[config.mk]
export PLATFORM = ihp-sg13g2
export DESIGN_NAME = tdc_fine_encoder_pipe
export DESIGN_NICKNAME = d
export VERILOG_FILES = /design/src/rtl/tdc_fine_encoder_pipe.sv
export SDC_FILE = /design/constraint.sdc
export NUM_CORES = 1
export LEC_CHECK = 0
export BUFFER_PORTS_ARGS = -buffer_cell sg13g2_buf_2
export CAP_MARGIN = 25
export CORE_MARGIN = 20
export CORE_UTILIZATION = 43
export CTS_BUF_LIST = sg13g2_buf_16
export DETAILED_ROUTE_END_ITERATION = 8
export PLACE_DENSITY = 0.72
export SETUP_SLACK_MARGIN = 0.2
export SYNTH_ARGS = -nofsm -noshare
export SYNTH_HDL_FRONTEND = slang
export SYNTH_SLANG_ARGS = --single-unit
[constraint.sdc]
create_clock -name clk -period 1.6 [get_ports clk]
set_input_delay 0.48 -clock clk [delete_from_list [all_inputs] [get_ports clk]]
set_output_delay 0.48 -clock clk [all_outputs]
set_load 0.005 [all_outputs]
[src/rtl/tdc_fine_encoder_pipe.sv]
// Pipelined thermometer-to-binary fine encoder with bubble tolerance.
// Error words are tallied in saturating counters for slow-control readback.
module tdc_fine_encoder_pipe #(
  parameter int N_TAPS = 21,
  parameter int OUT_W  = $clog2(N_TAPS + 1),
  parameter int CNT_W  = 16
) (
  input  logic              clk,
  input  logic              reset,
  input  logic              din_valid,
  input  logic [N_TAPS-1:0] din,
  input  logic [1:0]        level,
  input  logic              cnt_clr,
  output logic              dout_valid,
  output logic [OUT_W-1:0]  bin_out,
  output logic [1:0]        err,
  output logic [CNT_W-1:0]  cnt_bubble,
  output logic [CNT_W-1:0]  cnt_fail
);

  localparam int NB = N_TAPS + 1;
  localparam logic [CNT_W-1:0] CMAX = '1;

  typedef struct packed {
    logic              vld;
    logic [N_TAPS-1:0] din;
    logic [1:0]        lvl;
  } s1_t;

  typedef struct packed {
    logic          vld;
    logic [NB-1:0] raw;
    logic [NB-1:0] edg;
    logic          multi;
  } s2_t;

  typedef struct packed {
    logic             vld;
    logic [OUT_W-1:0] raw_idx;
    logic [OUT_W-1:0] edg_idx;
    logic             multi;
    logic             any_edg;
  } s3_t;

  s1_t s1;
  s2_t s2;
  s3_t s3;

  always_ff @(posedge clk) begin
    if (reset) begin
      s1.vld <= 1'b0;
    end else begin
      s1.vld <= din_valid;
      if (din_valid) begin
        s1.din <= din;
        s1.lvl <= (level == 2'd0) ? 2'd1 : level;
      end
    end
  end

  // Padded vector: three forced 1s below tap 0, three forced 0s above.
  logic [N_TAPS+5:0] xe;
  assign xe = {3'b000, s1.din, 3'b111};

  logic [NB-1:0] raw_c;
  logic [NB-1:0] edg_c;
  logic          multi_c;
  logic          r1, e2, e3;

  always_comb begin
    raw_c = '0;
    edg_c = '0;
    r1    = 1'b0;
    e2    = 1'b0;
    e3    = 1'b0;
    for (int k = 0; k < NB; k++) begin
      r1 = xe[k+2] & ~xe[k+3];
      e2 = xe[k+1] & r1 & ~xe[k+4];
      e3 = xe[k] & e2 & ~xe[k+5];
      raw_c[k] = r1;
      case (s1.lvl)
        2'd2:    edg_c[k] = e2;
        2'd3:    edg_c[k] = e3;
        default: edg_c[k] = r1;
      endcase
    end
    multi_c = |(raw_c & (raw_c - NB'(1)));
  end

  always_ff @(posedge clk) begin
    if (reset) begin
      s2.vld <= 1'b0;
    end else begin
      s2.vld <= s1.vld;
      if (s1.vld) begin
        s2.raw   <= raw_c;
        s2.edg   <= edg_c;
        s2.multi <= multi_c;
      end
    end
  end

  logic [OUT_W-1:0] raw_idx_c;
  logic [OUT_W-1:0] edg_idx_c;

  always_comb begin
    raw_idx_c = '0;
    edg_idx_c = '0;
    for (int k = NB - 1; k >= 0; k--) begin
      if (s2.raw[k]) raw_idx_c = OUT_W'(k);
      if (s2.edg[k]) edg_idx_c = OUT_W'(k);
    end
  end

  always_ff @(posedge clk) begin
    if (reset) begin
      s3.vld <= 1'b0;
    end else begin
      s3.vld <= s2.vld;
      if (s2.vld) begin
        s3.raw_idx <= raw_idx_c;
        s3.edg_idx <= edg_idx_c;
        s3.multi   <= s2.multi;
        s3.any_edg <= |s2.edg;
      end
    end
  end

  logic [OUT_W-1:0] bin_c;
  logic [1:0]       err_c;

  always_comb begin
    bin_c = s3.raw_idx;
    err_c = 2'b00;
    unique case (1'b1)
      !s3.multi: begin
        bin_c = s3.raw_idx;
        err_c = 2'b00;
      end
      s3.multi && s3.any_edg: begin
        bin_c = s3.edg_idx;
        err_c = 2'b01;
      end
      default: begin
        bin_c = s3.raw_idx;
        err_c = 2'b10;
      end
    endcase
  end

  always_ff @(posedge clk) begin
    if (reset) begin
      dout_valid <= 1'b0;
      bin_out    <= '0;
      err        <= 2'b00;
    end else begin
      dout_valid <= s3.vld;
      if (s3.vld) begin
        bin_out <= bin_c;
        err     <= err_c;
      end
    end
  end

  always_ff @(posedge clk) begin
    if (reset || cnt_clr) begin
      cnt_bubble <= '0;
      cnt_fail   <= '0;
    end else if (dout_valid) begin
      if (err == 2'b01 && cnt_bubble != CMAX)
        cnt_bubble <= cnt_bubble + 1'b1;
      if (err == 2'b10 && cnt_fail != CMAX)
        cnt_fail <= cnt_fail + 1'b1;
    end
  end

endmodule

## Yosys cells after proc, flatten, opt, wreduce, memory -nomap -nowiden

Cells that the tools add are included.
Widths: inputs -> output; s select.

| word-level totals | value |
|---|---|
| bits in registers | 123 |
| bits of input ports | 27 |
| output and inout port bits | 40 |
| word-level logic and storage cells | 242 |

| cells by class | value |
|---|---|
| add/sub/neg operators | 3 |
| equality and inequality tests | 6 |
| multiplexer cells | 66 |
| bitwise logic cells | 121 |
| reductions and logical operators | 21 |

Operators with widths:

| operator | count |
|---|---|
| $and 1x1->1 | 98 |
| $mux 5 | 13 |
| $mux 4 | 16 |
| $pmux 1 s2 | 22 |
| $reduce_or 22->1 | 2 |
| $add 16x1->16 const B | 2 |
| $ne 16x16->1 const B | 2 |
| $reduce_or 16->1 | 2 |
| $mux 3 | 8 |
| $and 22x22->22 | 1 |
| $not 1->1 | 22 |
| $sub 22x1->22 const B | 1 |
| $reduce_or 8->1 | 2 |
| $reduce_and 2->1 | 5 |
| $mux 2 | 4 |
| $reduce_or 4->1 | 2 |
| $eq 2x2->1 const B | 3 |
| $pmux 2 s2 | 1 |
| $reduce_or 2->1 | 2 |
| $logic_and 1x1->1 | 3 |
| $eq 2x1->1 const B | 1 |
| $logic_not 2->1 | 1 |
| $mux 1 | 2 |
| $logic_not 1->1 | 1 |
| $logic_or 1x1->1 | 1 |

## Logic depth before layout (Yosys ltp)

Gate-level depths: netlist of the first run.

| logic depth | value |
|---|---|
| depth in word-level cells | 21 |
| depth in mapped cells | 8 |
| mapped depth without buffers | 7 |

## Least setup slack after synthesis of the first run

OpenSTA, ideal clock, no wires.

| timing path | value |
|---|---|
| path kind | input -> register |
| from | in reset |
| to | reg s1[2] (netlist name) |
| setup time | 0.122 ns |
| arrival | 1.158 ns |
| required time | 1.478 ns |
| slack | 0.320 ns |
| stages | 5 |
| buffers on the path | 3 |
| cells stage by stage | buf_1 -> nor2b_1 -> buf_1 -> buf_1 -> mux2_1 |

| between the ends | value |
|---|---|
| cells in the longest elaborated chain, start to end | 2 |

Ends and longest elaborated chain:

| what | line | source |
|---|---|---|
| from (decl) | 9 | `input logic reset,` |
| $not 1->1 (no source line) | n/a |  |
| $reduce_and 2->1 (no source line) | n/a |  |
| to (decl) | 45 | `s1_t s1;` |

Every way passes these cells.
A chain may end at the register's enable or synchronous reset.

## Worst setup path in the final report of the first run

| timing path | value |
|---|---|
| from | reg cnt_fail[1] |
| to | reg cnt_fail[13] |

| between the ends | value |
|---|---|
| cells in the longest elaborated chain, start to end | 3 |
| elaborated cells on any way between the ends | 4 |
| those cells by class | 1 x add/sub; 1 x eq/ne; 2 x reduce/logical |

Ends and longest elaborated chain:

| what | line | source |
|---|---|---|
| from (decl) | 18 | `output logic [CNT_W-1:0] cnt_fail` |
| from (signal assigned) | 173 | `cnt_fail <= cnt_fail + 1'b1;` |
| parallel branches: the longest is 3 deep, another holds $add 16x1->16 | n/a |  |

Several ways; the timed one is not identified.

==> results of run 1 <==
==> registers in the layout, summed over array words and instances (netlist names) <==
register and count:
s1 24, s2 46, s3 13, bin_out 5, cnt_bubble 16, dout_valid 1
err 2, cnt_fail 16
==> where the power goes <==
part / switching, mW / internal (mW) / total (mW)
Combinational: 0.510 / 0.389 / 0.899
Clock: 1.41 / 4.43 / 5.85
Sequential: 0.212 / 4.65 / 4.86
Total: 2.13 / 9.47 / 11.6
==> Yosys cell counts, drive strengths merged <==
| cell type | n |
|---|---|
| and4 | 2 |
| a221oi | 3 |
| or2 | 11 |
| or3 | 2 |
| mux2 | 11 |
| a21o | 23 |
| inv | 58 |
| nand3b | 6 |
| nand2b | 9 |
| xor2 | 18 |
| dfrbpq | 123 |
| nor3 | 30 |
| a21oi | 43 |
| and2 | 13 |
| nand2 | 77 |
| nor2 | 67 |
| tiehi | 1 |
| o21ai | 78 |
| nand4 | 9 |
| xnor2 | 8 |
| nor2b | 12 |
| nor4 | 7 |
| nand3 | 35 |
| buf | 39 |
| a22oi | 16 |
==> what timing repair did <==
action | 4_1_cts | 5_1_grt
setup endpoints to repair | 0 | 10
resized for setup | 0 | 3
hold buffers | 0 | 0
==> routing by layer <==
| metal | vias to the layer above | share of wire (%) | global-route usage (%) | wire [um] |
|---|---|---|---|---|
| Metal1 | 2833 | - | - | - |
| Metal2 | 2253 | 51 | 16.3 | 10400 |
| Metal3 | 76 | 46 | 11.6 | 9450 |
| Metal4 | 0 | 2.4 | 0.154 | 491 |
| Metal5 | - | 0 | 0 | 0 |
==> area by class of cell <==
cell class                      count  area (sq um)  share of cell area, %
Clock buffer                       49          2220                   14.8
Multi-Input combinational cell    480          4570                   30.4
Tie cell                          123           893                   5.94
Clock inverter                      5          27.2                  0.181
Timing Repair Buffer              113           969                   6.45
Inverter                           58           316                   2.10
Sequential cell                   123          6030                   40.1
==> how the worst min path moves through the flow <==
stage | endpoint | slack [ns] | cells past startpoint
after global routing | s3[8] | 0.31 | 1
after detailed placement | s2[33] | 0.29 | 2
after floorplan | s3[6] | 0.26 | 2
after CTS | s2[33] | 0.30 | 2
after global placement | s3[6] | 0.29 | 2
final | s2[33] | 0.30 | 2
==> worst max-delay path, stage by stage (launching register included) <==
cell and delay, ns:
dfrbpq_1 0.22, and4_1 0.18, and2_1 0.11, and2_1 0.11, and2_2 0.16, nand4_1 0.17, xor2_1 0.14, nor2_1 0.08
==> cell families (layout without fill, tap and decap cells) <==
logic type      count (synthesis)  count (layout)  synth area share, %
simple gates                  280             280                 21.2
compound gates                163             163                 14.4
flops                         123             123                 53.9
buf+inv                        97             225                 5.40
xor+xnor                       26              26                 3.37
mux                            11              11                 1.78
other cells                     1             123               0.0649
==> reports/results.tsv, run 1 <==
stage	metric	value	unit
run_status	outcome	finished, violations left	
run_status	failing checks	fanout limit	
setup_path	reg-to-reg startpoint	cnt_fail[1]	
logic_synthesis	Synth Area per Inst	16.0	sq um
floorplan	tap cells	0	
logic_synthesis	post-synthesis instance total	701	
sta	post-layout worst setup margin	0.303	ns
min_path	worst hold start	s2[33]	
placed_design	PortBufs	66	
global_routing	first-pass GRT wire length	32.3	mm
cells_and_area	layout cell share with drive strength beyond 1	13.5	%
setup_path	critical path endpoint	cnt_fail[13]	
cells_and_area	Inserted Diodes	0	
clock_network	Reg clk slew, reported paths	0.02	ns
floorplan	I/O pin cnt	67	
setup_path	CP endpoint kind	register	
detailed_routing	drt total wl	20.4	mm
sta	fmax	771	MHz
floorplan	Core Area	24900	sq um
min_path	worst min path class	reg2reg	
sta	Tightest Pin Transition	0.281	ns
clock_network	Worst-Skew Late Latency	0.29	ns
placed_design	Placed Cells	897	
sta	RSZ-0062 raised after global routing	no	
placed_design	placed instance area	12800	sq um
floorplan	die area	40500	sq um
logic_synthesis	Synth top area share	53.9	%
cells_and_area	final instance area	15000	sq um
setup_path	required time of the critical path	1.76	ns
sta	Hold Vio Cnt, Final	0	
detailed_routing	initial DRC count	242	
floorplan	Die Wd	201	um
sta	fin crit period	1.30	ns
detailed_routing	Vias/cell	5.43	
logic_synthesis	post-synthesis register bit count	123	
logic_synthesis	Syn. warnings	1	
cells_and_area	Area Overhead vs Synth	34.2	%
sta	Pins Over Slew Limit	0	
cells_and_area	Filler Cell Count	1325	
detailed_routing	WL/cell	21.4	um
setup_path	Reg2Reg Depth	7	
power	Pwr per Cell Area	773	nW/um^2
setup_path	end of the worst register-to-register path	cnt_fail[13]	
sta	total setup violations reported at the end of the flow	0	
clock_network	CTS tree	done	
sta	Rel. slew slack	88.8	%
global_routing	initial antenna violation count	0	
sta	Final period util	81.0	%
logic_synthesis	post-synthesis sequential area ratio	53.9	%
setup_path	crit path DAT	1.45	ns
setup_path	peak fanout along the critical path	8	
cells_and_area	Final Non-Filler Cells	951	
clock_network	postcts setup bufs	0	
floorplan	Die H	201	um
power	leakage	721	nW
clock_network	maximum clock path buffer count	3	
clock_network	# clock sinks	123	
setup_path	FF-to-FF setup slack	0.30	ns
global_routing	vias in the first global route	5256	
placed_design	Placer Congestion	0.507	
placed_design	hpwl dp	15.0	mm
cells_and_area	post-layout util	60.3	%
logic_synthesis	Mapped Area	11200	sq um
sta	TNS Setup	0	ns
flow_run	Max Cap Viol	0	
setup_path	Startpoint Class	register	
sta	Post-Route Skew	0.00819	ns
detailed_routing	DRC viols	0	
sta	max-fanout violation count	1	
clock_network	CTS Root Buffer Type	buf_16	
setup_path	CP startpoint	cnt_fail[1]	
detailed_routing	Final ANT Viol Nets	0	
power	maximum vdd drop	9.49	mV
logic_synthesis	top post-synthesis cells by area	dfrbpq_1 54%, o21ai_1 6.3%, nand2_1 4.9%	
sta	WHS	0.295	ns
cells_and_area	most frequent cells in the layout	123 x dfrbpq_1, 123 x tiehi, 78 x o21ai_1, 76 x nand2_1, 69 x buf_2	
clock_network	H-tree levels	5	
global_routing	GRT Total Usage	6.91	%
floorplan	initial cell density of the core	44.9	%
setup_path	Crit Path Category	reg2reg	
cells_and_area	fin nets	975	
detailed_routing	Pre-Repair DR Iteration Count	4	
global_routing	GRT overflow	0	
clock_network	CTS Buf Count	49	
logic_synthesis	post-synth top area cell	dfrbpq_1	
floorplan	row count	41	
detailed_routing	routed via count	5162	
power	Power, Total	11.6	mW
logic_synthesis	Netlist cell types	31	
placed_design	Post-Place Worst Slack	0.155	ns
global_routing	largest net degree at the start of global routing	17	
Note: power is estimated with default switching activity, not from simulation.
==> run 2, diff against run 1 <==
PLACE_DENSITY = 0.74   (was 0.72)
clock period = 1.1 ns   (was 1.6 ns; I/O delays follow)
==> reports/results.tsv, run 2 (synthesized netlist as in run 1, its figures left out) <==
stage	metric	value	unit	change
sta	Rel. slew slack	90.9	%	+2.1 points
clock_network	Worst-Skew Late Latency	0.29	ns	about the same
floorplan	initial cell density of the core	44.9	%	unchanged
cells_and_area	max reg flops	46		unchanged
setup_path	Crit Path Category	reg2reg		
cells_and_area	most frequent cells in the layout	123 x tiehi, 115 x buf_1, 91 x buf_2, 79 x dfrbpq_1, 78 x o21ai_1		
power	leakage	647	nW	-10%
detailed_routing	drt total wl	26.9	mm	+32%
power	Pwr per Cell Area	997	nW/um^2	+29%
floorplan	die area	40500	sq um	unchanged
clock_network	Reg clk slew, reported paths	0.02	ns	about the same
floorplan	Core Area	24900	sq um	unchanged
detailed_routing	DR top layer	Metal5		
sta	fmax	757	MHz	-1.8%
min_path	worst min path class	in2reg		
detailed_routing	WL/cell	24.6	um	+15%
detailed_routing	Final ANT Viol Nets	0		unchanged
setup_path	CP cell instances	and4_1, and2_1, and2_1, and2_2, nand4_1, xor2_1, nor2_2		
cells_and_area	Inserted Diodes	0		unchanged
sta	Final period util	120	%	+39 points
clock_network	maximum clock path buffer count	3		unchanged
cells_and_area	Most flops, register	s2		
run_status	outcome	finished, violations left		
setup_path	peak fanout along the critical path	8		unchanged
detailed_routing	initial DRC count	371		+53%
global_routing	GRT overflow	0		unchanged
global_routing	first-pass GRT wire length	37.9	mm	+18%
setup_path	most frequent CP cell	and2_1		
floorplan	Die Wd	201	um	unchanged
detailed_routing	Metal3 routed WL	10.3	mm	+9.4%
floorplan	row count	41		unchanged
cells_and_area	commonest non-fill, non-tap cell in the layout	tiehi		
global_routing	largest net degree at the start of global routing	17		unchanged
sta	Pins Over Slew Limit	0		unchanged
setup_path	buffers and inverters on the worst path	0		unchanged
setup_path	slowest cell delay on critical path	0.19	ns	-0.03 ns
placed_design	Placer Congestion	0.514		+1.5%
cells_and_area	post-layout util	69.7	%	+9.4 points
sta	Tightest Pin Transition	0.229	ns	-0.0521 ns
placed_design	PortBufs	66		unchanged
run_status	failing checks	fanout limit, setup timing		
detailed_routing	routed via count	6079		+18%
sta	total setup violations reported at the end of the flow	32		+32
detailed_routing	wl on Metal2	15.0	mm	+44%
setup_path	crit path DAT	1.47	ns	+0.02 ns
cells_and_area	fin nets	1118		+15%
power	Power, Total	17.3	mW	+49%
detailed_routing	Pre-Repair DR Iteration Count	5		+1
clock_network	CTS Buf Count	49		unchanged
setup_path	CP endpoint kind	register		
global_routing	vias in the first global route	5801		+10%
floorplan	I/O pin cnt	67		unchanged
clock_network	CTS Root Buffer Type	buf_16		
clock_network	# clock sinks	123		unchanged
setup_path	Startpoint Class	register		
placed_design	hpwl dp	16.7	mm	+11%
setup_path	Top delay family on crit path	simple AND/OR/NAND/NOR gates		
clock_network	CTS tree	done		
floorplan	tap cells	0		unchanged
sta	max-fanout violation count	1		unchanged
sta	RSZ-0062 raised after global routing	yes		
detailed_routing	DRC viols	0		unchanged
sta	post-layout worst setup margin	-0.220	ns	-0.524 ns
sta	Post-Route Skew	0.00733	ns	-0.000857 ns
setup_path	required time of the critical path	1.25	ns	-0.51 ns
cells_and_area	layout cell share with drive strength beyond 1	30.3	%	+17 points
cells_and_area	top flop regs	s2 (46), s1 (24)		
global_routing	initial antenna violation count	0		unchanged
sta	Hold Vio Cnt, Final	0		unchanged
global_routing	GRT Total Usage	8.20	%	+1.3 points
detailed_routing	Metal4 Routed Length	1.58	mm	+220%
cells_and_area	Area Overhead vs Synth	55.2	%	
clock_network	H-tree levels	5		unchanged
detailed_routing	Vias/cell	5.55		+2.3%
power	maximum vdd drop	18.0	mV	+90%
flow_run	Max Cap Viol	0		unchanged
floorplan	Die H	201	um	unchanged
sta	fin crit period	1.32	ns	+0.0238 ns
setup_path	CP max-delay cell	dfrbpq_2		
## run 2: final cells by class
type	instances	area, sq um
multi-input combinational	480	4980
timing repair buffer	256	2790
fill	1066	7560
clock buffer	49	2220
inverter	58	341
tie	123	893
clock inverter	6	32.7
sequential	123	6110
## run 2: stage by stage
step	setup TNS [ns]	instance area, sq um	std cells	setup WS [ns]	hold WS, ns
floorplan	-0.163	12400	823	-0.0804	0.263
global route	-5.03	17400	1095	-0.254	0.185
detailed placement	-0.636	13700	974	-0.0803	0.297
CTS	-0.218	16700	1070	-0.0407	0.179
global placement	-0.209	13700	974	-0.0412	0.277
finish	-3.33	17400	1095	-0.220	0.205
## run 2: timing repair
item                       4_1_cts  5_1_grt
setup buffers                   41       25
pin swaps                       42       50
hold buffers                     0        0
setup endpoints to repair       81      102
resized for setup              102       82
## run 2: where the power goes
group          switching [mW]  internal [mW]
Combinational           0.916          0.746
Clock                    2.11           6.45
Sequential              0.292           6.79
Total                    3.32           14.0
## run 2: worst min-delay path, stage by stage
cell and delay (ns):
buf_2 0.06, nand2_1 0.03, o21ai_1 0.04
## run 2: routing by layer
layer / global-route usage, % / vias to the layer above
Metal4: 0.198 / 2
Metal1: - / 3125
Metal5: 0 / -
Metal3: 11.8 / 244
Metal2: 22.0 / 2708
## run 2: path summary, 6_finish.rpt
path	from	endpoint	slack [ns]	cells after the start
hold / removal	din[16]	s1[18]	0.20	3
setup reg to reg	cnt_fail[3]	cnt_fail[13]	-0.22	7
setup / recovery	cnt_fail[3]	cnt_fail[13]	-0.22	7
hold reg to reg	s3[6]	s3[6]	0.30	2
==> run 3, diff against run 2 <==
BUFFER_PORTS_ARGS = not set   (was -buffer_cell sg13g2_buf_2)
DONT_BUFFER_PORTS = 1   (was not set)
PLACE_DENSITY = 0.71   (was 0.74)
==> reports/results.tsv, run 3 (synthesized netlist as in run 1, its figures left out) <==
stage	metric	value	unit	change
run_status	outcome	finished, violations left		
run_status	failing checks	fanout limit, setup timing		
floorplan	initial cell density of the core	44.9	%	unchanged
clock_network	CTS Root Buffer Type	buf_16		
placed_design	Post-Place Worst Slack	-0.0640	ns	+0.0163 ns
global_routing	GRT overflow	0		unchanged
clock_network	CTS tree	done		
detailed_routing	Final ANT Viol Nets	0		unchanged
placed_design	Placer Congestion	0.510		-0.89%
detailed_routing	initial DRC count	246		-34%
cells_and_area	area taken by flip-flops and latches	6100	sq um	about the same
sta	Pins Over Slew Limit	0		unchanged
clock_network	Worst-Skew Late Latency	0.28	ns	about the same
cells_and_area	fin nets	1040		-7.0%
clock_network	maximum clock path buffer count	3		unchanged
global_routing	vias in the first global route	5454		-6.0%
setup_path	slowest cell delay on critical path	0.19	ns	about the same
sta	Final period util	118	%	-1.9 points
detailed_routing	DRC viols	0		unchanged
setup_path	crit path DAT	1.46	ns	about the same
global_routing	largest net degree at the start of global routing	17		unchanged
setup_path	CP max-delay cell	and4_1		
cells_and_area	top flop regs	s2 (46), s1 (24)		
sta	Tightest Pin Transition	0.212	ns	-0.0175 ns
sta	RSZ-0062 raised after global routing	yes		
floorplan	row count	41		unchanged
detailed_routing	Pre-Repair DR Iteration Count	4		-1
floorplan	Die H	201	um	unchanged
global_routing	first-pass GRT wire length	35.4	mm	-6.8%
placed_design	hpwl dp	15.6	mm	-6.2%
detailed_routing	Vias/cell	5.52		-0.52%
clock_network	# clock sinks	123		unchanged
setup_path	CP endpoint kind	register		
cells_and_area	Filler Cell Count	1148		+7.7%
cells_and_area	Inserted Diodes	0		unchanged
sta	max-fanout violation count	1		unchanged
flow_run	Max Cap Viol	0		unchanged
cells_and_area	final instance area	16600	sq um	-4.3%
sta	fmax	769	MHz	+1.6%
clock_network	Reg clk slew, reported paths	0.02	ns	about the same
clock_network	CTS Buf Count	49		unchanged
sta	post-layout worst setup margin	-0.200	ns	+0.0206 ns
placed_design	placed instance area	13000	sq um	-4.8%
sta	fin crit period	1.30	ns	-0.0206 ns
min_path	worst min path class	in2reg		
setup_path	FF-to-FF setup slack	-0.20	ns	+0.02 ns
sta	total setup violations reported at the end of the flow	27		-16%
power	leakage	673	nW	+4.0%
sta	Hold Vio Cnt, Final	0		unchanged
global_routing	initial antenna violation count	0		unchanged
setup_path	required time of the critical path	1.26	ns	about the same
sta	Rel. slew slack	91.6	%	+0.70 points
power	Pwr per Cell Area	1040	nW/um^2	+4.2%
cells_and_area	post-layout util	66.7	%	-3.0 points
sta	TNS Setup	-2.54	ns	+0.792 ns
setup_path	CP cell instances	and4_1, and2_1, and2_1, and2_2, buf_8, nand4_1, xor2_1, nor2_1		
cells_and_area	commonest non-fill, non-tap cell in the layout	tiehi		
setup_path	most frequent CP cell	and2_1		
floorplan	Core Area	24900	sq um	unchanged
setup_path	peak fanout along the critical path	8		unchanged
sta	Post-Route Skew	0.00664	ns	-0.000694 ns
floorplan	tap cells	0		unchanged
floorplan	I/O pin cnt	67		unchanged
floorplan	die area	40500	sq um	unchanged
placed_design	PortBufs	0		-100%
power	maximum vdd drop	17.3	mV	-4.2%
cells_and_area	Most flops, register	s2		
cells_and_area	most frequent cells in the layout	123 x tiehi, 108 x buf_1, 81 x dfrbpq_1, 78 x o21ai_1, 61 x nand2_1		
setup_path	Crit Path Category	reg2reg		
cells_and_area	layout cell share with drive strength beyond 1	24.9	%	-5.5 points
sta	WHS	0.101	ns	-0.104 ns
detailed_routing	WL/cell	23.8	um	-3.1%
floorplan	Die Wd	201	um	unchanged
clock_network	hold_buf cts	0		unchanged
detailed_routing	routed via count	5622		-7.5%
global_routing	GRT Total Usage	7.62	%	-0.58 points
setup_path	Startpoint Class	register		
cells_and_area	area of the multi-input gates	4960	sq um	-0.40%
cells_and_area	max reg flops	46		unchanged
cells_and_area	Area Overhead vs Synth	48.5	%	
detailed_routing	drt total wl	24.2	mm	-9.9%
clock_network	H-tree levels	5		unchanged
## run 3: cell types whose count changed in the layout (fill, tap and decap cells not counted), sizes merged
cell  previous run  this run
buf            305       227
inv             64        65
## run 3: critical path: cells and delay by family, from the launching register on
kind	cells	cell delay [ns]
XOR/XNOR	1	0.14
flip-flops	1	0.18
buffers and inverters	1	0.09
AND/OR/NAND/NOR	6	0.75
## run 3: power by group
part           total (mW)  switching [mW]  internal (mW)
combinational        1.60           0.909          0.695
clock                8.60            2.14           6.46
sequential           7.06           0.280           6.78
total                17.3            3.33           13.9
## run 3: worst paths after layout
| check | cells past startpoint | end | start |
|---|---|---|---|
| worst max-delay path | 8 | cnt_fail[10] | cnt_fail[0] |
| worst min-delay path | 1 | err[1] | reset |
| worst max register to register | 8 | cnt_fail[10] | cnt_fail[0] |
| worst min register to register | 2 | s3[6] | s3[6] |
## run 3: stage by stage
step / cells / power, mW
3_5_place_dp: 916 / 8.48
3_3_place_gp: 916 / 8.45
6_report: 1018 / 17.3
4_1_cts: 994 / 17.1
2_1_floorplan: 823 / 8.06
5_1_grt: 1018 / 17.8
## run 3: metal layers
metal   global-route usage [%]  routed length (um)
Metal2                    19.7               13200
Metal3                    11.6               10200
Metal4                       0                 881
Metal5                       0                  12
## run 3: final cells by class
type,instances,share of cell area (%)
clock buffer,49,13.4
inverter,58,2.13
clock inverter,7,0.229
sequential,123,36.7
multi-input combinational,480,29.8
timing repair buffer,178,12.3
tie,123,5.37
## run 3: what timing repair did
item	CTS	global route
setup endpoints to repair	75	94
gates resized for setup	102	88
setup buffers	22	24
pin swaps	62	50
